This run uses the ASAP7 PDK with modified .lib files. The gates' delay, capacitance and power values were changed, so the results differ from those of the original ASAP7. The other PDK files (.lef, .gds, wire RC) are unchanged.

<file path="src/rtl/loop_scan_ctrl.sv">
// Two-level row/column scan scheduler: start/done protocol, shadowed bounds,
// and a valid/ready index stream that stalls on backpressure.
module loop_scan_ctrl #(
  parameter int DW = 8
) (
  input  logic          clk,
  input  logic          rst,
  input  logic          start,
  input  logic          abort,
  input  logic [DW-1:0] rows_max,
  input  logic [DW-1:0] cols_max,
  output logic          busy,
  output logic          done,
  output logic          idx_valid,
  input  logic          idx_ready,
  output logic [DW-1:0] row,
  output logic [DW-1:0] col,
  output logic          first,
  output logic          row_last,
  output logic          last
);

  typedef enum logic [1:0] {IDLE, RUN, DONE} state_t;

  state_t        state, state_nx;
  logic [DW-1:0] row_nx, col_nx;
  logic [DW-1:0] rmax_s, cmax_s, rmax_nx, cmax_nx;
  logic          fire;

  // Outputs decode registered state only, so an async reset drops them at once.
  assign busy      = (state == RUN);
  assign idx_valid = (state == RUN);
  assign done      = (state == DONE);
  assign fire      = idx_valid & idx_ready;
  assign first     = idx_valid && (row == '0) && (col == '0);
  assign row_last  = idx_valid && (col == cmax_s);
  assign last      = row_last && (row == rmax_s);

  always_ff @(posedge clk or posedge rst) begin
    if (rst) begin
      state  <= IDLE;
      row    <= '0;
      col    <= '0;
      rmax_s <= '0;
      cmax_s <= '0;
    end else begin
      state  <= state_nx;
      row    <= row_nx;
      col    <= col_nx;
      rmax_s <= rmax_nx;
      cmax_s <= cmax_nx;
    end
  end

  always_comb begin
    state_nx = state;
    row_nx   = row;
    col_nx   = col;
    rmax_nx  = rmax_s;
    cmax_nx  = cmax_s;
    case (state)
      IDLE: begin
        if (start) begin
          rmax_nx  = rows_max;
          cmax_nx  = cols_max;
          row_nx   = '0;
          col_nx   = '0;
          state_nx = RUN;
        end
      end
      RUN: begin
        // Abort wins over a coincident final beat: the scan ends without done.
        if (abort) begin
          row_nx   = '0;
          col_nx   = '0;
          state_nx = IDLE;
        end else if (fire) begin
          if (!row_last) begin
            col_nx = col + 1'b1;
          end else if (!last) begin
            col_nx = '0;
            row_nx = row + 1'b1;
          end else begin
            state_nx = DONE;
          end
        end
      end
      DONE: begin
        row_nx   = '0;
        col_nx   = '0;
        state_nx = IDLE;
      end
      default: begin
        row_nx   = '0;
        col_nx   = '0;
        state_nx = IDLE;
      end
    endcase
  end

endmodule
</file>
<file path="config.mk">
export PLATFORM = asap7
export DESIGN_NAME = loop_scan_ctrl
export DESIGN_NICKNAME = d
export VERILOG_FILES = /design/src/rtl/loop_scan_ctrl.sv
export SDC_FILE = /design/constraint.sdc
export NUM_CORES = 1
export LEC_CHECK = 0
export ABC_AREA = 1
export ABC_CLOCK_PERIOD_IN_PS = 290
export BUFFER_PORTS_ARGS = -buffer_cell BUFx2_ASAP7_75t_R
export CORE_MARGIN = 1
export CORE_UTILIZATION = 55
export CORNER = TC
export CTS_BUF_LIST = BUFx4_ASAP7_75t_R
export DETAILED_ROUTE_END_ITERATION = 10
export PLACE_DENSITY = 0.78
export SKIP_LAST_GASP = 1
export SYNTH_ARGS = -nofsm -noshare
export SYNTH_HDL_FRONTEND = slang
export SYNTH_SLANG_ARGS = --single-unit
export TC_NLDM_LIB_FILES = /design/modified/asap7sc7p5t_AO_RVT_TT_nldm_211120.lib /design/modified/asap7sc7p5t_INVBUF_RVT_TT_nldm_220122.lib /design/modified/asap7sc7p5t_OA_RVT_TT_nldm_211120.lib /design/modified/asap7sc7p5t_SIMPLE_RVT_TT_nldm_211120.lib /design/modified/asap7sc7p5t_SEQ_RVT_TT_nldm_220123.lib
</file>
<file path="constraint.sdc">
# times in ps, capacitances in fF
create_clock -name clk -period 290 [get_ports clk]
set_input_delay 58 -clock clk [delete_from_list [all_inputs] [get_ports clk]]
set_output_delay 58 -clock clk [all_outputs]
set_load 10 [all_outputs]
</file>
<file path="asap7_excerpts/config.mk">
# From asap7/config.mk (excerpt)
# A value set with ?= is a default, which the design's own settings replace.
export DONT_USE_CELLS          = *x1p*_ASAP7* *xp*_ASAP7*
export DONT_USE_CELLS          += SDF* ICG*
export PLACE_DENSITY ?= 0.60
export MIN_ROUTING_LAYER       ?= M2
export MIN_CLK_ROUTING_LAYER   ?= M4
export MAX_ROUTING_LAYER       ?= M7
</file>
<file path="asap7_excerpts/tech.lef">
# From asap7/lef/asap7_tech_1x_201209.lef (excerpt)
LAYER M1
  TYPE ROUTING ;
  DIRECTION VERTICAL ;
  PITCH 0.036 ;
  WIDTH 0.018 ;
END M1
LAYER M2
  TYPE ROUTING ;
  DIRECTION HORIZONTAL ;
  WIDTH 0.018 ;
  PITCH 0.045 0.036 ;
END M2
LAYER M3
  TYPE ROUTING ;
  DIRECTION VERTICAL ;
  PITCH 0.036 ;
  WIDTH 0.018 ;
END M3
LAYER M4
  TYPE ROUTING ;
  DIRECTION HORIZONTAL ;
  PITCH 0.048 ;
  WIDTH 0.024 ;
END M4
LAYER M5
  TYPE ROUTING ;
  DIRECTION VERTICAL ;
  PITCH 0.048 ;
  WIDTH 0.024 ;
END M5
LAYER M6
  TYPE ROUTING ;
  DIRECTION HORIZONTAL ;
  PITCH 0.064 ;
  WIDTH 0.032 ;
END M6
LAYER M7
  TYPE ROUTING ;
  DIRECTION VERTICAL ;
  PITCH 0.064 ;
  WIDTH 0.032 ;
  TYPE ROUTING ;
  DIRECTION VERTICAL ;
END M7
# From asap7/lef/asap7sc7p5t_28_R_1x_220121a.lef (excerpt)
SITE asap7sc7p5t
  CLASS CORE ;
  SIZE 0.054 BY 0.270 ;
END asap7sc7p5t
</file>
<file path="asap7_excerpts/setRC.tcl">
# From asap7/setRC.tcl (excerpt)
# Resistance in kohm and capacitance in fF, per um of wire. Final timing uses extracted values instead.
set_layer_rc -layer M2 -resistance 4.62311E-02 -capacitance 1.84542E-01
set_layer_rc -layer M3 -resistance 3.63251E-02 -capacitance 1.53955E-01
set_layer_rc -layer M4 -resistance 2.03083E-02 -capacitance 1.89434E-01
set_layer_rc -layer M5 -resistance 1.93005E-02 -capacitance 1.71593E-01
set_layer_rc -layer M6 -resistance 1.18619E-02 -capacitance 1.76146E-01
set_layer_rc -layer M7 -resistance 1.25311E-02 -capacitance 1.47030E-01
set_wire_rc -signal -resistance 3.23151E-02 -capacitance 1.73323E-01
set_wire_rc -clock -resistance 5.13971E-02 -capacitance 1.44549E-01
</file>
<file path="asap7_excerpts/modified/cells.lib">
/* modified .lib (not the original values) */
/* An excerpt, not the whole library; the values are the modified ones that the flow read. It holds,
   for a selection of cell families, the type with the most total area after synthesis of the first
   run. Some cells of the worst setup path after layout of the first run are included. Some of that
   path's arcs have their delay table, with only the index points near the path's slews and loads.
   Further tables are examples, with their first few index points only. All files have the units and
   conditions of the first. Other cells, attributes and tables are omitted. */
/* /design/modified/asap7sc7p5t_AO_RVT_TT_nldm_211120.lib (modified) */
library (asap7sc7p5t_AO_RVT_TT_nldm_211120) {
  delay_model : table_lookup;
  capacitive_load_unit (1,ff);
  leakage_power_unit : "1pW";
  time_unit : "1ps";
  voltage_unit : "1V";
  nom_voltage : 0.7;
  lu_table_template (delay_template_7x7_x1) {
    variable_1 : input_net_transition;
    variable_2 : total_output_net_capacitance;
  }
  power_lut_template (power_template_7x7_x1) {
    variable_1 : input_transition_time;
    variable_2 : total_output_net_capacitance;
  }
  cell (AOI21x1_ASAP7_75t_R) {
    area : 0.11664;
    leakage_power () {
      value : 111.724;
    }
    pin (Y) {
      direction : output;
      function : "(!A1 * !B) + (!A2 * !B)";
      timing () {
        related_pin : "A1";
        timing_sense : negative_unate;
        timing_type : combinational;
        cell_rise (delay_template_7x7_x1) {
          index_1 ("5, 10, 20");
          index_2 ("0.36, 0.72");
          values ( \
            "6.49695, 7.71196", \
            "7.48865, 8.69213", \
            "8.96832, 10.4171" \
          );
        }
      }
      internal_power () {
        related_pin : "B";
        when : "(!A1 * !A2)";
        rise_power (power_template_7x7_x1) {
          index_1 ("5, 10, 20");
          index_2 ("0.36, 0.72");
          values ( \
            "0.207999, 0.211235", \
            "0.203288, 0.207313", \
            "0.203073, 0.203023" \
          );
        }
      }
    }
    pin (A1) {
      direction : input;
      capacitance : 1.02352;
      rise_capacitance : 1.01092;
      fall_capacitance : 1.02352;
    }
    pin (A2) {
      direction : input;
      capacitance : 0.886226;
      rise_capacitance : 0.886226;
      fall_capacitance : 0.885468;
    }
    pin (B) {
      direction : input;
      capacitance : 1.04362;
      rise_capacitance : 1.04362;
      fall_capacitance : 1.04181;
    }
  }
}
/* /design/modified/asap7sc7p5t_INVBUF_RVT_TT_nldm_220122.lib (modified) */
library (asap7sc7p5t_INVBUF_RVT_TT_nldm_211120) {
  lu_table_template (delay_template_7x7_x1) {
    variable_1 : input_net_transition;
    variable_2 : total_output_net_capacitance;
  }
  cell (BUFx3_ASAP7_75t_R) {
    area : 0.08748;
    pin (Y) {
      direction : output;
      function : "A";
      timing () {
        related_pin : "A";
        timing_sense : positive_unate;
        timing_type : combinational;
        cell_rise (delay_template_7x7_x1) {
          index_1 ("20, 40");
          index_2 ("2.88, 5.76, 11.52");
          values ( \
            "21.4044, 25.3433, 32.6755", \
            "26.3849, 30.3897, 37.8143" \
          );
        }
      }
    }
    pin (A) {
      direction : input;
      capacitance : 0.535152;
      rise_capacitance : 0.535152;
      fall_capacitance : 0.535131;
    }
  }
  cell (BUFx4f_ASAP7_75t_R) {
    area : 0.11664;
    pin (Y) {
      direction : output;
      function : "A";
      timing () {
        related_pin : "A";
        timing_sense : positive_unate;
        timing_type : combinational;
        cell_rise (delay_template_7x7_x1) {
          index_1 ("10, 20, 40");
          index_2 ("5.76, 11.52");
          values ( \
            "20.1787, 25.8645", \
            "23.2485, 28.9002", \
            "28.1466, 33.8703" \
          );
        }
      }
    }
    pin (A) {
      direction : input;
      capacitance : 0.853561;
      rise_capacitance : 0.853561;
      fall_capacitance : 0.853187;
    }
  }
  cell (BUFx6f_ASAP7_75t_R) {
    area : 0.1458;
    leakage_power () {
      value : 638.464;
    }
    pin (Y) {
      direction : output;
      function : "A";
    }
    pin (A) {
      direction : input;
      capacitance : 1.02244;
      rise_capacitance : 1.02144;
      fall_capacitance : 1.02244;
    }
  }
  cell (INVx1_ASAP7_75t_R) {
    area : 0.04374;
    leakage_power () {
      value : 43.485;
    }
    pin (Y) {
      direction : output;
      function : "!A";
      timing () {
        related_pin : "A";
        timing_sense : negative_unate;
        timing_type : combinational;
        cell_rise (delay_template_7x7_x1) {
          index_1 ("5, 10, 20");
          index_2 ("0.72, 1.44");
          values ( \
            "4.62779, 6.59364", \
            "5.82857, 7.78265", \
            "7.76744, 10.23" \
          );
        }
      }
    }
    pin (A) {
      direction : input;
      capacitance : 0.638526;
      rise_capacitance : 0.638526;
      fall_capacitance : 0.638236;
    }
  }
}
/* /design/modified/asap7sc7p5t_OA_RVT_TT_nldm_211120.lib (modified) */
library (asap7sc7p5t_OA_RVT_TT_nldm_211120) {
  lu_table_template (delay_template_7x7_x1) {
    variable_1 : input_net_transition;
    variable_2 : total_output_net_capacitance;
  }
  cell (OAI21x1_ASAP7_75t_R) {
    area : 0.11664;
    leakage_power () {
      value : 128.878;
    }
    pin (Y) {
      direction : output;
      function : "(!A1 * !A2) + (!B)";
      timing () {
        related_pin : "A1";
        timing_sense : negative_unate;
        timing_type : combinational;
        cell_rise (delay_template_7x7_x1) {
          index_1 ("5, 10");
          index_2 ("0.72, 1.44, 2.88");
          values ( \
            "10.7449, 13.7087, 19.5907", \
            "12.3225, 15.3161, 21.2352" \
          );
        }
      }
    }
    pin (A1) {
      direction : input;
      capacitance : 0.967788;
      rise_capacitance : 0.967788;
      fall_capacitance : 0.954434;
    }
    pin (A2) {
      direction : input;
      capacitance : 0.828672;
      rise_capacitance : 0.828672;
      fall_capacitance : 0.828607;
    }
    pin (B) {
      direction : input;
      capacitance : 1.0881;
      rise_capacitance : 1.08624;
      fall_capacitance : 1.0881;
    }
  }
}
/* /design/modified/asap7sc7p5t_SIMPLE_RVT_TT_nldm_211120.lib (modified) */
library (asap7sc7p5t_SIMPLE_RVT_TT_nldm_211120) {
  lu_table_template (delay_template_7x7_x1) {
    variable_1 : input_net_transition;
    variable_2 : total_output_net_capacitance;
  }
  power_lut_template (power_template_7x7_x1) {
    variable_1 : input_transition_time;
    variable_2 : total_output_net_capacitance;
  }
  cell (AND3x1_ASAP7_75t_R) {
    area : 0.08748;
    leakage_power () {
      value : 105.798;
    }
    pin (Y) {
      direction : output;
      function : "(A * B * C)";
    }
    pin (A) {
      direction : input;
      capacitance : 0.548472;
      rise_capacitance : 0.547865;
      fall_capacitance : 0.548472;
    }
    pin (B) {
      direction : input;
      capacitance : 0.514304;
      rise_capacitance : 0.514304;
      fall_capacitance : 0.503224;
    }
    pin (C) {
      direction : input;
      capacitance : 0.51363;
      rise_capacitance : 0.51363;
      fall_capacitance : 0.501528;
    }
  }
  cell (AND4x1_ASAP7_75t_R) {
    area : 0.10206;
    pin (Y) {
      direction : output;
      function : "(A * B * C * D)";
      timing () {
        related_pin : "A";
        timing_sense : positive_unate;
        timing_type : combinational;
        cell_rise (delay_template_7x7_x1) {
          index_1 ("10, 20");
          index_2 ("0.72, 1.44");
          values ( \
            "19.0084, 21.8878", \
            "20.817, 23.6689" \
          );
        }
      }
    }
    pin (A) {
      direction : input;
      capacitance : 0.552997;
      rise_capacitance : 0.551921;
      fall_capacitance : 0.552997;
    }
    pin (B) {
      direction : input;
      capacitance : 0.513845;
      rise_capacitance : 0.513845;
      fall_capacitance : 0.503287;
    }
    pin (C) {
      direction : input;
      capacitance : 0.510853;
      rise_capacitance : 0.510853;
      fall_capacitance : 0.498564;
    }
    pin (D) {
      direction : input;
      capacitance : 0.528034;
      rise_capacitance : 0.528034;
      fall_capacitance : 0.515966;
    }
  }
  cell (AND5x1_ASAP7_75t_R) {
    area : 0.11664;
    pin (Y) {
      direction : output;
      function : "(A * B * C * D * E)";
      timing () {
        related_pin : "B";
        timing_sense : positive_unate;
        timing_type : combinational;
        cell_rise (delay_template_7x7_x1) {
          index_1 ("10, 20, 40");
          index_2 ("5.76, 11.52");
          values ( \
            "40.2327, 56.4667", \
            "41.7843, 58.0218", \
            "44.8452, 61.0924" \
          );
        }
      }
    }
    pin (A) {
      direction : input;
      capacitance : 0.479372;
      rise_capacitance : 0.477595;
      fall_capacitance : 0.479372;
    }
    pin (B) {
      direction : input;
      capacitance : 0.434926;
      rise_capacitance : 0.434926;
      fall_capacitance : 0.424991;
    }
    pin (C) {
      direction : input;
      capacitance : 0.434063;
      rise_capacitance : 0.434063;
      fall_capacitance : 0.423044;
    }
    pin (D) {
      direction : input;
      capacitance : 0.435401;
      rise_capacitance : 0.435401;
      fall_capacitance : 0.423398;
    }
    pin (E) {
      direction : input;
      capacitance : 0.469672;
      rise_capacitance : 0.469672;
      fall_capacitance : 0.456737;
    }
  }
  cell (NAND2x2_ASAP7_75t_R) {
    area : 0.1458;
    leakage_power () {
      value : 231.738;
    }
    pin (Y) {
      direction : output;
      function : "(!A) + (!B)";
      timing () {
        related_pin : "A";
        timing_sense : negative_unate;
        timing_type : combinational;
        cell_rise (delay_template_7x7_x1) {
          index_1 ("5, 10");
          index_2 ("1.44, 2.88");
          values ( \
            "9.89568, 12.8103", \
            "11.5214, 14.3964" \
          );
        }
      }
    }
    pin (A) {
      direction : input;
      capacitance : 1.63374;
      rise_capacitance : 1.63374;
      fall_capacitance : 1.57041;
    }
    pin (B) {
      direction : input;
      capacitance : 1.73359;
      rise_capacitance : 1.73242;
      fall_capacitance : 1.73359;
    }
  }
  cell (NOR2x1_ASAP7_75t_R) {
    area : 0.08748;
    leakage_power () {
      value : 100.117;
    }
    pin (Y) {
      direction : output;
      function : "(!A * !B)";
      timing () {
        related_pin : "A";
        timing_sense : negative_unate;
        timing_type : combinational;
        cell_rise (delay_template_7x7_x1) {
          index_1 ("5, 10");
          index_2 ("0.72, 1.44, 2.88");
          values ( \
            "7.21701, 9.39869, 13.6966", \
            "8.38622, 10.5851, 14.9054" \
          );
        }
      }
      internal_power () {
        related_pin : "B";
        rise_power (power_template_7x7_x1) {
          index_1 ("5, 10");
          index_2 ("0.72, 1.44");
          values ( \
            "0.257732, 0.262783", \
            "0.24956, 0.257333" \
          );
        }
      }
    }
    pin (A) {
      direction : input;
      capacitance : 0.991346;
      rise_capacitance : 0.954106;
      fall_capacitance : 0.991346;
    }
    pin (B) {
      direction : input;
      capacitance : 1.00701;
      rise_capacitance : 1.00701;
      fall_capacitance : 1.00456;
    }
  }
  cell (OR3x1_ASAP7_75t_R) {
    area : 0.08748;
    leakage_power () {
      value : 111.629;
    }
    pin (Y) {
      direction : output;
      function : "(A) + (B) + (C)";
      timing () {
        related_pin : "A";
        timing_sense : positive_unate;
        timing_type : combinational;
        cell_rise (delay_template_7x7_x1) {
          index_1 ("5, 10");
          index_2 ("0.72, 1.44, 2.88");
          values ( \
            "8.91415, 10.9645, 14.8611", \
            "10.0369, 12.0834, 15.9861" \
          );
        }
      }
    }
    pin (A) {
      direction : input;
      capacitance : 0.532358;
      rise_capacitance : 0.532358;
      fall_capacitance : 0.530471;
    }
    pin (B) {
      direction : input;
      capacitance : 0.497756;
      rise_capacitance : 0.487569;
      fall_capacitance : 0.497756;
    }
    pin (C) {
      direction : input;
      capacitance : 0.498013;
      rise_capacitance : 0.486876;
      fall_capacitance : 0.498013;
    }
  }
  cell (TIEHIx1_ASAP7_75t_R) {
    area : 0.04374;
    leakage_power () {
      value : 1.18372;
    }
    pin (H) {
      direction : output;
      function : "1";
    }
  }
  cell (XOR2x2_ASAP7_75t_R) {
    area : 0.16038;
    leakage_power () {
      value : 234.509;
    }
    pin (Y) {
      direction : output;
      function : "(A * !B) + (!A * B)";
      timing () {
        related_pin : "A";
        timing_sense : positive_unate;
        timing_type : combinational;
        when : "!B";
        cell_rise (delay_template_7x7_x1) {
          index_1 ("5, 10");
          index_2 ("1.44, 2.88");
          values ( \
            "22.6214, 26.4579", \
            "23.806, 27.6399" \
          );
        }
      }
    }
    pin (A) {
      direction : input;
      capacitance : 0.95767;
      rise_capacitance : 0.872713;
      fall_capacitance : 0.95767;
    }
    pin (B) {
      direction : input;
      capacitance : 1.01091;
      rise_capacitance : 1.01091;
      fall_capacitance : 1.00291;
    }
  }
}
/* /design/modified/asap7sc7p5t_SEQ_RVT_TT_nldm_220123.lib (modified) */
library (asap7sc7p5t_SEQ_RVT_TT_nldm_220123) {
  lu_table_template (delay_template_7x7) {
    variable_1 : input_net_transition;
    variable_2 : total_output_net_capacitance;
  }
  power_lut_template (passive_power_template_7x1) {
    variable_1 : input_transition_time;
  }
  cell (DFFASRHQNx1_ASAP7_75t_R) {
    area : 0.37908;
    leakage_power () {
      value : 421.29;
    }
    pin (QN) {
      direction : output;
      function : "IQN";
      timing () {
        related_pin : "CLK";
        timing_sense : non_unate;
        timing_type : rising_edge;
        cell_rise (delay_template_7x7) {
          index_1 ("10, 20");
          index_2 ("2.88, 5.76, 11.52");
          values ( \
            "46.044, 55.7785, 72.5307", \
            "48.3648, 58.0959, 74.8622" \
          );
        }
      }
    }
    pin (CLK) {
      direction : input;
      capacitance : 0.402722;
      rise_capacitance : 0.402722;
      fall_capacitance : 0.401154;
      internal_power () {
        when : "(!D * !RESETN * !SETN * !QN)";
        rise_power (passive_power_template_7x1) {
          index_1 ("5, 10, 20");
          values ( \
            "0.37649, 0.372392, 0.365511" \
          );
        }
      }
    }
    pin (D) {
      direction : input;
      capacitance : 0.488661;
      rise_capacitance : 0.488661;
      fall_capacitance : 0.486117;
    }
    pin (RESETN) {
      direction : input;
      capacitance : 0.643617;
      rise_capacitance : 0.643617;
      fall_capacitance : 0.641472;
    }
    pin (SETN) {
      direction : input;
      capacitance : 0.939122;
      rise_capacitance : 0.937199;
      fall_capacitance : 0.939122;
    }
    ff (IQN,IQNN) {
      clear : "!SETN";
      clocked_on : "CLK";
      next_state : "!D";
      preset : "!RESETN";
    }
  }
}
</file>
The following results are with the modified .lib, not the original.
Yosys cells after proc, flatten, opt, wreduce, memory -nomap -nowiden
Index checks and enable logic that the tools add are counted.
W data, S select, Z words.
- bitwise operators: 1
- eq/ne operators: 10
- reduce and logical (&&, ||, !) cells: 11
- $add $sub $neg: 2
- multiplexer cells: 17
- operators with widths (operator ; number):
    $mux W8 ; 9
    $pmux W8 S2 ; 2
    $add A8 B1 Y8 const B ; 2
    $eq A8 B8 Y1 ; 2
    $logic_not A8 Y1 ; 2
    $mux W2 ; 5
    $ne A3 B2 Y1 const B ; 3
    $reduce_and A4 Y1 ; 2
    $logic_and A1 B1 Y1 ; 4
    $ne A4 B4 Y1 const B ; 1
    $pmux W2 S2 ; 1
    $ne A3 B3 Y1 const B ; 1
    $reduce_and A3 Y1 ; 1
    $eq A2 B1 Y1 const B ; 1
    $eq A2 B2 Y1 const B ; 1
    $logic_not A2 Y1 ; 1
    $ne A2 B2 Y1 const B ; 1
    $reduce_and A2 Y1 ; 1
    $and A1 B1 Y1 ; 1
- input bits: 21
- register bits after elaboration: 34
- output and inout bits: 22

Depth between registers and ports, before layout
Gate-level depths: netlist of the first run.
- depth in word-level cells: 8
- gate-level depth with buffers: 12
- depth with buffers taken out: 10

Worst setup path before layout of the first run
No wires, ideal clock.
- path kind: register to output
- start point: register col[6]
- end point: output port last
- slack: 33.2 ps
- arrival time: 198.8 ps
- stages on the path, launching flop included: 7
- cell sequence: DFFASRHQNx1 BUFx6f XOR2x1 INVx1 AND4x1 AND5x1 AND2x2
- word-level cells in the longest chain between the ends: 3
- ends and longest elaborated chain (what ; RTL line ; RTL):
    start: declaration ; 17 ; output logic [DW-1:0] col,
    start signal: assignment ; 49 ; col <= col_nx;
    $eq A8 B8 Y1 ; 36 ; assign row_last = idx_valid && (col == cmax_s);
    $logic_and A1 B1 Y1 ; 36 ;
    via row_last ; 19 ; output logic row_last,
    $logic_and A1 B1 Y1 ; 37 ; assign last = row_last && (row == rmax_s);
    end: declaration ; 20 ; output logic last
The timed path passes the listed nets, and every way through them passes these cells.

Final worst setup path of the first run
- start point: register col[6]
- end point: output port first
- word-level cells in the longest chain between the ends: 2
- ends and longest elaborated chain (what ; RTL line ; RTL):
    $logic_not A8 Y1 ; 35 ; assign first = idx_valid && (row == '0) && (col == '0);
    $logic_and A1 B1 Y1 ; 35 ;
    end: declaration ; 18 ; output logic first,
Every way passes these cells.

Use of the excerpt's cells after synthesis of the first run
- instances and area (cell type ; number ; area of all instances (µm²)):
    DFFASRHQNx1 ; 34 ; 12.889
    NOR2x1 ; 63 ; 5.511
    AOI21x1 ; 20 ; 2.333
    XOR2x2 ; 11 ; 1.764
    BUFx6f ; 9 ; 1.312
    AND3x1 ; 14 ; 1.225
    INVx1 ; 25 ; 1.094
    NAND2x2 ; 5 ; 0.729
    AND5x1 ; 4 ; 0.467
    AND4x1 ; 3 ; 0.306
    OR3x1 ; 3 ; 0.262
    OAI21x1 ; 2 ; 0.233
    BUFx4f ; 1 ; 0.117
    BUFx3 ; 1 ; 0.087
    TIEHIx1 ; 1 ; 0.044
    types not in the excerpt (18) ; 99 ; 11.679
    all cells ; 295 ; 40.051

Slew, load and delay along the final worst setup path of the first run
With extracted wires. A load is pins plus wire; the timer also models wire resistance, so a delay can differ from the table's value at that load.
- path kind: register to output
- clock arrival at the launching flip-flop: 49.7 ps
- arc by arc (cell type ; timing arc ; edges ; wire delay to the input (ps) ; slew at the input (ps) ; fanout ; load (fF) ; cell delay (ps)):
    DFFASRHQNx1 ; CLK to QN ; rise to rise ; 0.0 ; 18.6 ; 2 ; 3.10 ; 48.5
    BUFx3 ; A to Y ; rise to rise ; 0.5 ; 29.1 ; 4 ; 4.97 ; 26.3
    AND4x1 ; A to Y ; rise to rise ; 0.7 ; 18.7 ; 1 ; 0.79 ; 20.8
    AND5x1 ; B to Y ; rise to rise ; 0.1 ; 10.7 ; 1 ; 0.48 ; 25.5
    AND5x1 ; B to Y ; rise to rise ; 0.0 ; 10.2 ; 1 ; 1.42 ; 28.0
    BUFx4f ; A to Y ; rise to rise ; 0.2 ; 15.4 ; 1 ; 10.14 ; 25.5
- arrival time: 227.1 ps
- data required time: 232.0 ps
- slack: 4.9 ps

The following results are with the modified .lib, not the original.
==> impl_metrics.env, run 1 <==
export IMPL_status="complete, no violations"
export IMPL_slowest_delay_ps=49
export IMPL_critPathArrivalTime_ps=227
export IMPL_die_height_um=10.53
export IMPL_clock_latency_ps=50
export IMPL_h_tree_depth=2
export IMPL_dp_hpwl_um=570.2
export IMPL_synth_distinct_cells=33
export IMPL_viasPerCell=6.099
export IMPL_ys_ff_latch=34
export IMPL_hp_class="in -> reg"
export IMPL_synth_area_um2=40.05
export IMPL_maxCapViolCount=0
export IMPL_critPathRequiredTime_ps=232
export IMPL_crit_slowest_cell="DFFASRHQNx1"
export IMPL_fin_crit_sh=0.9830
export IMPL_place_ws_ps=46.43
export IMPL_hold_start="rows_max[5]"
export IMPL_dpl_cell_count=419
export IMPL_crit_buf_inv=2
export IMPL_layout_nets=394
export IMPL_cts_inserted_buffers=5
export IMPL_die_w_um=10.53
export IMPL_worst_clock_skew_ps=3.031
export IMPL_drt_initial_drc_count=33
export IMPL_fin_cells=436
export IMPL_max_slew_worst_pin_slew_ps=178.7
export IMPL_fin_crit_ps=285.1
export IMPL_finalSetupTns_ps=0
export IMPL_crit_fanout=4
export IMPL_wl_per_cell_um=1.663
export IMPL_syn_area_per_cell_um2=0.1358
export IMPL_p_leak_nw=36.52
export IMPL_cp_startpoint="col[6]"
export IMPL_yosysWarnings=1
export IMPL_max_slew_margin=0.4417
export IMPL_regToRegStartpoint="col[5]"
export IMPL_postRouteWirelength_um=725
export IMPL_drt_pass1_iter_count=3
export IMPL_ir_drop_v=0.003862
export IMPL_cts_root_buf="BUFx4"
export IMPL_clk_path_buf_depth=2
export IMPL_clk_pin_slew_ps=19
export IMPL_layout_common_cells="63 x NOR2x1, 40 x BUFx2, 34 x DFFASRHQNx1, 34 x TIEHIx1, 26 x INVx1"
export IMPL_syn_inst=295
export IMPL_clock_fmax_mhz=3508
export IMPL_routed_via_count=2659
export IMPL_place_area_um2=44.66
export IMPL_io_buffers=42
export IMPL_drc=0
export IMPL_drive_gt1_frac=0.3128
export IMPL_core_area_um2=70.96
export IMPL_gr_usage_all_layers=0.08572
export IMPL_die_area_um2=110.9
export IMPL_worstSetupStartpointType="flop"
export IMPL_drt_m2_wl_um=274
export IMPL_m3WireLength_um=366
export IMPL_critPathKind="reg -> out"
export IMPL_final_antenna_net_count=0
export IMPL_hold_slack_ps=25.82
export IMPL_grt_max_degree=35
export IMPL_setup_viol=0
export IMPL_rsz0062_at_grt="yes"
export IMPL_grt_pass1_vias=2569
export IMPL_critPathCaptureType="output port"
export IMPL_finalPower_mw=0.9440
export IMPL_synthToLayoutAreaGrowth_pct=15.40
export IMPL_setup_slack_ps=4.944
export IMPL_yosysSeqAreaShare=0.3218
export IMPL_post_route_util=0.6513
export IMPL_cts_tree="built"
export IMPL_gp_congestion=0.5549
export IMPL_row_count=31
export IMPL_critical_path_top_delay_family="simple AND/OR/NAND/NOR gates"
export IMPL_pin_count=43
export IMPL_hold_viol=0
export IMPL_grt_overflow=0
export IMPL_power_density_nw_per_um2=20430
export IMPL_cts_sinks=34
export IMPL_start_util=0.5644
export IMPL_diodes=0
export IMPL_cp_cell_sequence="BUFx3 > AND4x1 > AND5x1 > AND5x1 > BUFx4f"
export IMPL_crit_top_cell="AND5x1"
export IMPL_final_common_cell="NOR2x1"
export IMPL_slew_violations=0
export IMPL_finalInstanceArea_um2=46.22
export IMPL_grt_pass1_wl_um=1197
export IMPL_route_m4_wl_um=57
## sequential cells by signal (all words and copies together) (netlist names)
register	cells
cmax_s	8
col	8
rmax_s	8
row	8
state	2
## worst register-to-register path, stage by stage, from the launching register on
cell and delay [ps]:
DFFASRHQNx1 57, BUFx3 30, XOR2x1 25, NOR2x1 10, NAND2x1 15, NOR2x1 9
AND3x2 14, AOI21x1 26, BUFx6f 31, AOI21x1 14, NOR2x2 9
## synth_stat cells
cell type	count	area share
XOR2x1	5	0.022
AND2x2	12	0.026
AOI21x1	20	0.058
BUFx5	1	0.0029
INVx8	1	0.0036
DFFASRHQNx1	34	0.32
BUFx4f	1	0.0029
NOR2x2	15	0.055
BUFx2	5	0.0091
NAND2x1	7	0.015
NOR2x1	63	0.14
AOI22x1	1	0.0036
OA211x2	1	0.0029
NAND3x1	1	0.0040
OA21x2	1	0.0025
BUFx12f	1	0.0066
AND3x2	1	0.0025
INVx4	1	0.0022
AND4x1	3	0.0076
XOR2x2	11	0.044
AOI221x1	1	0.0051
AND3x1	14	0.031
TIEHIx1	1	0.0011
INVx2	6	0.0087
AO21x1	20	0.044
AND5x1	4	0.012
INVx1	25	0.027
NAND2x2	5	0.018
BUFx3	1	0.0022
OAI21x1	2	0.0058
NOR3x1	19	0.076
BUFx6f	9	0.033
OR3x1	3	0.0066
## power by group
part	total [mW]	internal [mW]	switching (mW)	leakage, nW
Clock	0.0934	0.0511	0.0423	1.18
Sequential	0.319	0.257	0.0617	8.41
Combinational	0.532	0.221	0.311	26.9
Total	0.944	0.529	0.415	36.5
## final timing paths
| kind | endpoint | slack [ps] | depth (start not counted) |
|---|---|---|---|
| min | rmax_s[5] | 26 | 2 |
| max | first | 5 | 5 |
| min reg2reg | rmax_s[7] | 56 | 2 |
| max in group asynchronous | row[3] | 202 | 2 |
| max reg2reg | row[7] | 38 | 10 |
| min in group asynchronous | cmax_s[5] | 57 | 2 |
## layout make-up
class / count / area, um2
clock inverter: 2 / 0.1021
inverter: 33 / 1.677
tap: 62 / 1.808
sequential: 34 / 12.89
timing repair buffer: 56 / 4.461
tie: 34 / 1.487
clock buffer: 6 / 0.6124
multi-input combinational: 209 / 23.18
fill: 395 / 24.74
## kinds of logic after synthesis
| kind of cell | Yosys count | synth area share |
|---|---|---|
| AO/OA/AOI/OAI | 46 | 0.1220 |
| flip-flops | 34 | 0.3218 |
| buffers and inverters | 51 | 0.09829 |
| AND/OR/NAND/NOR | 147 | 0.3910 |
| XOR/XNOR | 16 | 0.06589 |
| other | 1 | 0.001092 |
## per-layer routing
| layer | part of all wire | GRT usage | vias to the layer above |
|---|---|---|---|
| M3 | 0.50 | 0.1744 | 145 |
| M5 | 0.036 | 0.02447 | 0 |
| M6 | 0 | 0 | 0 |
| M1 | - | - | 1052 |
| M7 | 0 | 0 | - |
| M4 | 0.079 | 0.02682 | 30 |
| M2 | 0.38 | 0.1913 | 1432 |
## timing repair
item / CTS / global route
endpoints found under the setup margin: 2 / 2
hold buffers: 0 / 0
hold endpoints to repair: 0 / 0
setup buffers: 7 / 2
gates resized for setup: 1 / 2
(Power assumes the default switching activity.)
==> inputs of run 2 (changes only) <==
--- a/config.mk
+++ b/config.mk
@@ -13,7 +13,7 @@
 export CORNER = TC
 export CTS_BUF_LIST = BUFx4_ASAP7_75t_R
 export DETAILED_ROUTE_END_ITERATION = 10
-export PLACE_DENSITY = 0.78
+export PLACE_DENSITY = 0.85
 export SKIP_LAST_GASP = 1
 export SYNTH_ARGS = -nofsm -noshare
 export SYNTH_HDL_FRONTEND = slang
The following results are with the modified .lib, not the original.
==> run 2 against run 1 <==
Worst setup slack improved by 1.2 ps; critical path depth increased by 2; clock skew increased by 0.27 ps; non-clock buffer count increased by 2; combinational power increased by 2%; final area increased by 0.25%; die area unchanged; count of clock-buffer cells in the layout decreased by 1; largest cell class unchanged; register-to-register slack improved by 6 ps; sequential cell count unchanged; hold slack got worse by 0.84 ps; sequential share of layout area decreased by 0.070 points.
==> impl_metrics.env, run 2 (synthesized netlist as in run 1, its figures left out) <==
export IMPL_finalSetupTns_ps=0
export IMPL_hold_start="rows_max[7]"
export IMPL_fin_crit_sh=0.9790
export IMPL_fin_crit_ps=283.9
export IMPL_diodes=0
export IMPL_die_w_um=10.53
export IMPL_io_buffers=42
export IMPL_cts_tree="built"
export IMPL_drt_m2_wl_um=270
export IMPL_drive_gt1_frac=0.3165
export IMPL_hold_viol=0
export IMPL_critPathRequiredTime_ps=232
export IMPL_cp_cell_sequence="NOR2x1 > NOR2x1 > INVx1 > AND4x1 > AND5x1 > AND2x2 > BUFx3"
export IMPL_layout_common_cells="63 x NOR2x1, 40 x BUFx2, 34 x DFFASRHQNx1, 34 x TIEHIx1, 26 x INVx1"
export IMPL_pin_count=43
export IMPL_cts_sinks=34
export IMPL_critPathCaptureType="output port"
export IMPL_slew_violations=0
export IMPL_final_common_cell="NOR2x1"
export IMPL_maxCapViolCount=0
export IMPL_hp_class="in -> reg"
export IMPL_rsz0062_at_grt="no"
export IMPL_layout_nets=396
export IMPL_p_leak_nw=36.55
export IMPL_fill_cells=389
export IMPL_grt_overflow=0
export IMPL_status="complete, no violations"
export IMPL_regToRegStartpoint="col[5]"
export IMPL_place_ws_ps=40.38
export IMPL_cts_root_buf="BUFx4"
export IMPL_viasPerCell=6.114
export IMPL_dp_hpwl_um=574.3
export IMPL_finalPower_mw=0.9490
export IMPL_hold_buffers=0
export IMPL_max_slew_margin=0.4428
export IMPL_drc=0
export IMPL_finalInstanceArea_um2=46.34
export IMPL_critPathArrivalTime_ps=226
export IMPL_drt_pass1_iter_count=2
export IMPL_h_tree_depth=2
export IMPL_postRouteWirelength_um=739
export IMPL_start_util=0.5644
export IMPL_cts_inserted_buffers=5
export IMPL_final_antenna_net_count=0
export IMPL_row_count=31
export IMPL_worst_clock_skew_ps=3.297
export IMPL_drt_initial_drc_count=31
export IMPL_gp_congestion=0.5600
export IMPL_route_m4_wl_um=52
export IMPL_register_area_um2=12.89
export IMPL_die_height_um=10.53
export IMPL_die_area_um2=110.9
export IMPL_multi_input_comb_area_um2=23.18
export IMPL_crit_top_cell="NOR2x1"
export IMPL_worstSetupStartpointType="flop"
export IMPL_grt_pass1_wl_um=1219
export IMPL_m3WireLength_um=384
export IMPL_wl_per_cell_um=1.687
export IMPL_routed_via_count=2678
export IMPL_grt_max_degree=35
export IMPL_gr_usage_all_layers=0.08620
export IMPL_slowest_delay_ps=50
export IMPL_clock_fmax_mhz=3522
export IMPL_grt_pass1_vias=2645
export IMPL_post_route_util=0.6530
export IMPL_cp_startpoint="col[4]"
export IMPL_setup_slack_ps=6.095
export IMPL_place_area_um2=44.51
export IMPL_clk_path_buf_depth=2
export IMPL_crit_slowest_cell="DFFASRHQNx1"
export IMPL_clock_latency_ps=51
export IMPL_crit_fanout=3
export IMPL_synthToLayoutAreaGrowth_pct=15.69
export IMPL_max_slew_worst_pin_slew_ps=178.3
export IMPL_core_area_um2=70.96
export IMPL_setup_viol=0
export IMPL_clk_pin_slew_ps=20
export IMPL_ir_drop_v=0.004842
export IMPL_critPathKind="reg -> out"
export IMPL_power_density_nw_per_um2=20480
[run 2: area by class of cell]
type,instances,share of cell area
inverters,33,0.03619
well taps,62,0.03902
tie cells,34,0.03210
flip-flops and latches,34,0.2782
repair buffers,58,0.09943
clock buffers,5,0.01101
clock inverters,3,0.003776
multi-input cells,209,0.5003
[run 2: timing repair]
item                                    in CTS  in global routing
endpoints found under the setup margin       2                  2
setup buffers                               10                  2
resized for setup                            1                  1
[run 2: critical path, delay by kind of cell, from the launching register on]
kind          cells  cell delay [ps]
simple gates      5               90
flops             1               50
buf+inv           2               34
[run 2: metrics by stage]
stage | hold WS (ps) | cells
finish | 24.98 | 438
global route | 22.65 | 438
CTS | 24.63 | 436
detailed placement | 55.45 | 418
global placement | 55.06 | 418
floorplan | 53.05 | 328
[run 2: worst paths after layout]
kind	end	slack [ps]	depth (start not counted)
worst min register to register	cmax_s[0]	55	2
worst min-delay path	rmax_s[7]	25	2
worst max register to register	row[6]	44	10
max in group asynchronous	row[1]	203	2
worst max-delay path	last	6	7
min in group asynchronous	cmax_s[4]	59	2
[run 2: layer usage]
layer | track usage | vias up | part of all wire
M7 | 0 | - | 0
M1 | - | 1055 | -
M4 | 0.02278 | 30 | 0.070
M3 | 0.1803 | 130 | 0.52
M6 | 0 | 0 | 0
M5 | 0.02945 | 0 | 0.043
M2 | 0.1862 | 1463 | 0.37
[run 2: power breakdown]
part           switching [mW]  total (mW)  internal (mW)  leakage (nW)
Sequential             0.0586       0.315          0.257          8.41
Clock                  0.0441      0.0883         0.0442          1.06
Combinational           0.318       0.545          0.227          27.1
Total                   0.421       0.949          0.528          36.5
==> inputs of run 3 (changes only) <==
--- a/config.mk
+++ b/config.mk
@@ -5,15 +5,14 @@
 export SDC_FILE = /design/constraint.sdc
 export NUM_CORES = 1
 export LEC_CHECK = 0
-export ABC_AREA = 1
-export ABC_CLOCK_PERIOD_IN_PS = 290
+export ABC_CLOCK_PERIOD_IN_PS = 341
 export BUFFER_PORTS_ARGS = -buffer_cell BUFx2_ASAP7_75t_R
 export CORE_MARGIN = 1
 export CORE_UTILIZATION = 55
 export CORNER = TC
 export CTS_BUF_LIST = BUFx4_ASAP7_75t_R
 export DETAILED_ROUTE_END_ITERATION = 10
-export PLACE_DENSITY = 0.85
+export PLACE_DENSITY = 0.87
 export SKIP_LAST_GASP = 1
 export SYNTH_ARGS = -nofsm -noshare
 export SYNTH_HDL_FRONTEND = slang
==> constraint.sdc (replaced) <==
# times in ps, capacitances in fF
create_clock -name clk -period 341 [get_ports clk]
set_input_delay 68.2 -clock clk [delete_from_list [all_inputs] [get_ports clk]]
set_output_delay 68.2 -clock clk [all_outputs]
set_load 10 [all_outputs]
The following results are with the modified .lib, not the original.
==> run 3 against run 2 <==
Critical path depth shrank 1; register-to-register slack gained 63 ps; utilization grew 1.8 points; sequential cell count is the same; count of clock-buffer cells in the layout is the same; hold slack gained 13 ps; clock skew shrank 0.23 ps; final area shrank 21%; synthesized cell count shrank 28%; non-clock buffer count shrank 16; sequential power shrank 27%.
==> impl_metrics.env, run 3 <==
export IMPL_hold_start="idx_ready"
export IMPL_reg2reg_depth=6
export IMPL_rsz0062_at_grt="no"
export IMPL_setup_viol=0
export IMPL_worstSetupStartpointType="flop"
export IMPL_clock_fmax_mhz=3085
export IMPL_pin_count=43
export IMPL_regToRegStartpoint="row[4]"
export IMPL_postRouteWirelength_um=581
export IMPL_row_count=27
export IMPL_diodes=0
export IMPL_power_density_nw_per_um2=15100
export IMPL_cts_tree="built"
export IMPL_p_leak_nw=30.58
export IMPL_crit_slowest_cell="DFFASRHQNx1"
export IMPL_critPathKind="reg -> out"
export IMPL_h_tree_depth=2
export IMPL_dpl_cell_count=327
export IMPL_cts_inserted_buffers=5
export IMPL_synth_top_cell_area_share=0.4162
export IMPL_async_flop_share=1.000
export IMPL_drt_initial_drc_count=55
export IMPL_grt_pass1_vias=2052
export IMPL_max_slew_margin=0.4477
export IMPL_cts_resized=0
export IMPL_r2r_setup_slack_ps=107
export IMPL_cts_sinks=34
export IMPL_drive_gt1_frac=0.3871
export IMPL_yosysWarnings=1
export IMPL_rr_endpoint="row[6]"
export IMPL_wl_per_cell_um=1.745
export IMPL_status="complete, no violations"
export IMPL_slowest_delay_ps=57
export IMPL_finalPower_mw=0.5505
export IMPL_die_w_um=9.503
export IMPL_hold_viol=0
export IMPL_gr_usage_all_layers=0.08238
export IMPL_cp_startpoint="col[4]"
export IMPL_critPathCaptureType="output port"
export IMPL_ir_drop_v=0.003780
export IMPL_fin_cells=333
export IMPL_drc=0
export IMPL_gp_congestion=0.5583
export IMPL_post_cts_setup_buffer_count=0
export IMPL_dp_hpwl_um=441.5
export IMPL_critPathArrivalTime_ps=256
export IMPL_final_antenna_net_count=0
export IMPL_crit_buf_inv=2
export IMPL_hold_buffers=0
export IMPL_synthTopCellsByArea="DFFASRHQNx1 42%, NAND2x1 6.2%, OA21x2 5.3%"
export IMPL_power_switching_mw=0.1778
export IMPL_viasPerCell=6.757
export IMPL_critical_path_top_delay_family="simple AND/OR/NAND/NOR gates"
export IMPL_cts_root_buf="BUFx4"
export IMPL_die_area_um2=90.31
export IMPL_hold_slack_ps=37.67
export IMPL_yosysSeqAreaShare=0.4162
export IMPL_internal_power_mw=0.3727
export IMPL_fin_crit_sh=0.9507
export IMPL_layout_nets=301
export IMPL_start_util=0.5701
export IMPL_finalInstanceArea_um2=36.45
export IMPL_whs_endpoint="state[1]"
export IMPL_worst_clock_skew_ps=3.063
export IMPL_yosys_area_top_type="DFFASRHQNx1"
export IMPL_final_common_cell="BUFx2"
export IMPL_io_buffers=42
export IMPL_grt_overflow=0
export IMPL_synthToLayoutAreaGrowth_pct=17.70
export IMPL_finalSetupTns_ps=0
export IMPL_grt_pass1_wl_um=940
export IMPL_synth_distinct_cells=35
export IMPL_ys_ff_latch=34
export IMPL_power_switching_share=0.3229
export IMPL_clk_path_buf_depth=2
export IMPL_clk_pin_slew_ps=18
export IMPL_synth_most_common_cell="DFFASRHQNx1"
export IMPL_clock_latency_ps=49
export IMPL_layout_common_cells="42 x BUFx2, 34 x DFFASRHQNx1, 34 x TIEHIx1"
export IMPL_critPathRequiredTime_ps=273
export IMPL_die_height_um=9.503
export IMPL_hold_path_depth=2
export IMPL_routed_via_count=2250
export IMPL_synth_area_um2=30.97
export IMPL_max_slew_worst_pin_slew_ps=176.7
export IMPL_p_seq_frac=0.416
export IMPL_maxCapViolCount=0
export IMPL_place_area_um2=35.90
export IMPL_grt_max_degree=35
export IMPL_ys_top_cells_by_count="34 x DFFASRHQNx1, 23 x INVx1, 22 x NAND2x1, 16 x OA21x2, 11 x BUFx2"
export IMPL_synth_ff_type="DFFASRHQNx1"
export IMPL_comb_power_share=0.458
export IMPL_syn_area_per_cell_um2=0.1461
export IMPL_clock_power_share=0.126
export IMPL_hp_class="in -> reg"
export IMPL_drt_pass1_iter_count=4
export IMPL_slew_violations=0
export IMPL_syn_inst=212
export IMPL_crit_fanout=6
export IMPL_core_area_um2=54.33
export IMPL_cp_cell_sequence="XOR2x1 > OR4x1 > OR3x2 > INVx2 > AND2x2 > BUFx2"
export IMPL_fin_crit_ps=324.2
[run 3: power groups by stage]
stage                     registers, mW  clock network, mW  logic, mW
final                             0.229             0.0693      0.252
after global routing              0.231             0.0730      0.262
after CTS                         0.229             0.0700      0.252
after detailed placement          0.233                  0      0.251
after global placement            0.232                  0      0.249
after floorplan                   0.228                  0      0.238
[run 3: worst max path at each step]
stage / depth (start not counted) / to
global route: 6 / last
CTS: 6 / last
finish: 6 / last
global placement: 6 / last
floorplan: 6 / last
detailed placement: 6 / last
[run 3: cells by family after synthesis]
family,Yosys count,synth area share
AND/OR/NAND/NOR,73,0.2378
AO/OA/AOI/OAI,50,0.1897
buffers and inverters,38,0.07156
flip-flops,34,0.4162
XOR/XNOR,16,0.08333
other,1,0.001412
[run 3: stage by stage]
stage                     worst slack [ps]    util
after floorplan                      81.02       -
after global placement               72.63  0.6608
after detailed placement             70.64  0.6608
after CTS                            16.75  0.6710
after global routing                 12.15  0.6710
final                                16.80  0.6710
[run 3: layout make-up]
type	instances	area, um2
multi-input combinational	139	15.82
sequential	34	12.89
fill	314	17.88
tie	34	1.487
clock buffer	5	0.5103
inverter	24	1.064
timing repair buffer	42	3.062
tap	54	1.575
clock inverter	1	0.04374
[run 3: layer usage]
layer	vias up	global-route usage	wire length, um
M6	0	0	0
M4	31	0.02389	60
M5	0	0.03551	29
M7	-	0	0
M3	178	0.1600	279
M1	822	-	-
M2	1219	0.1843	211
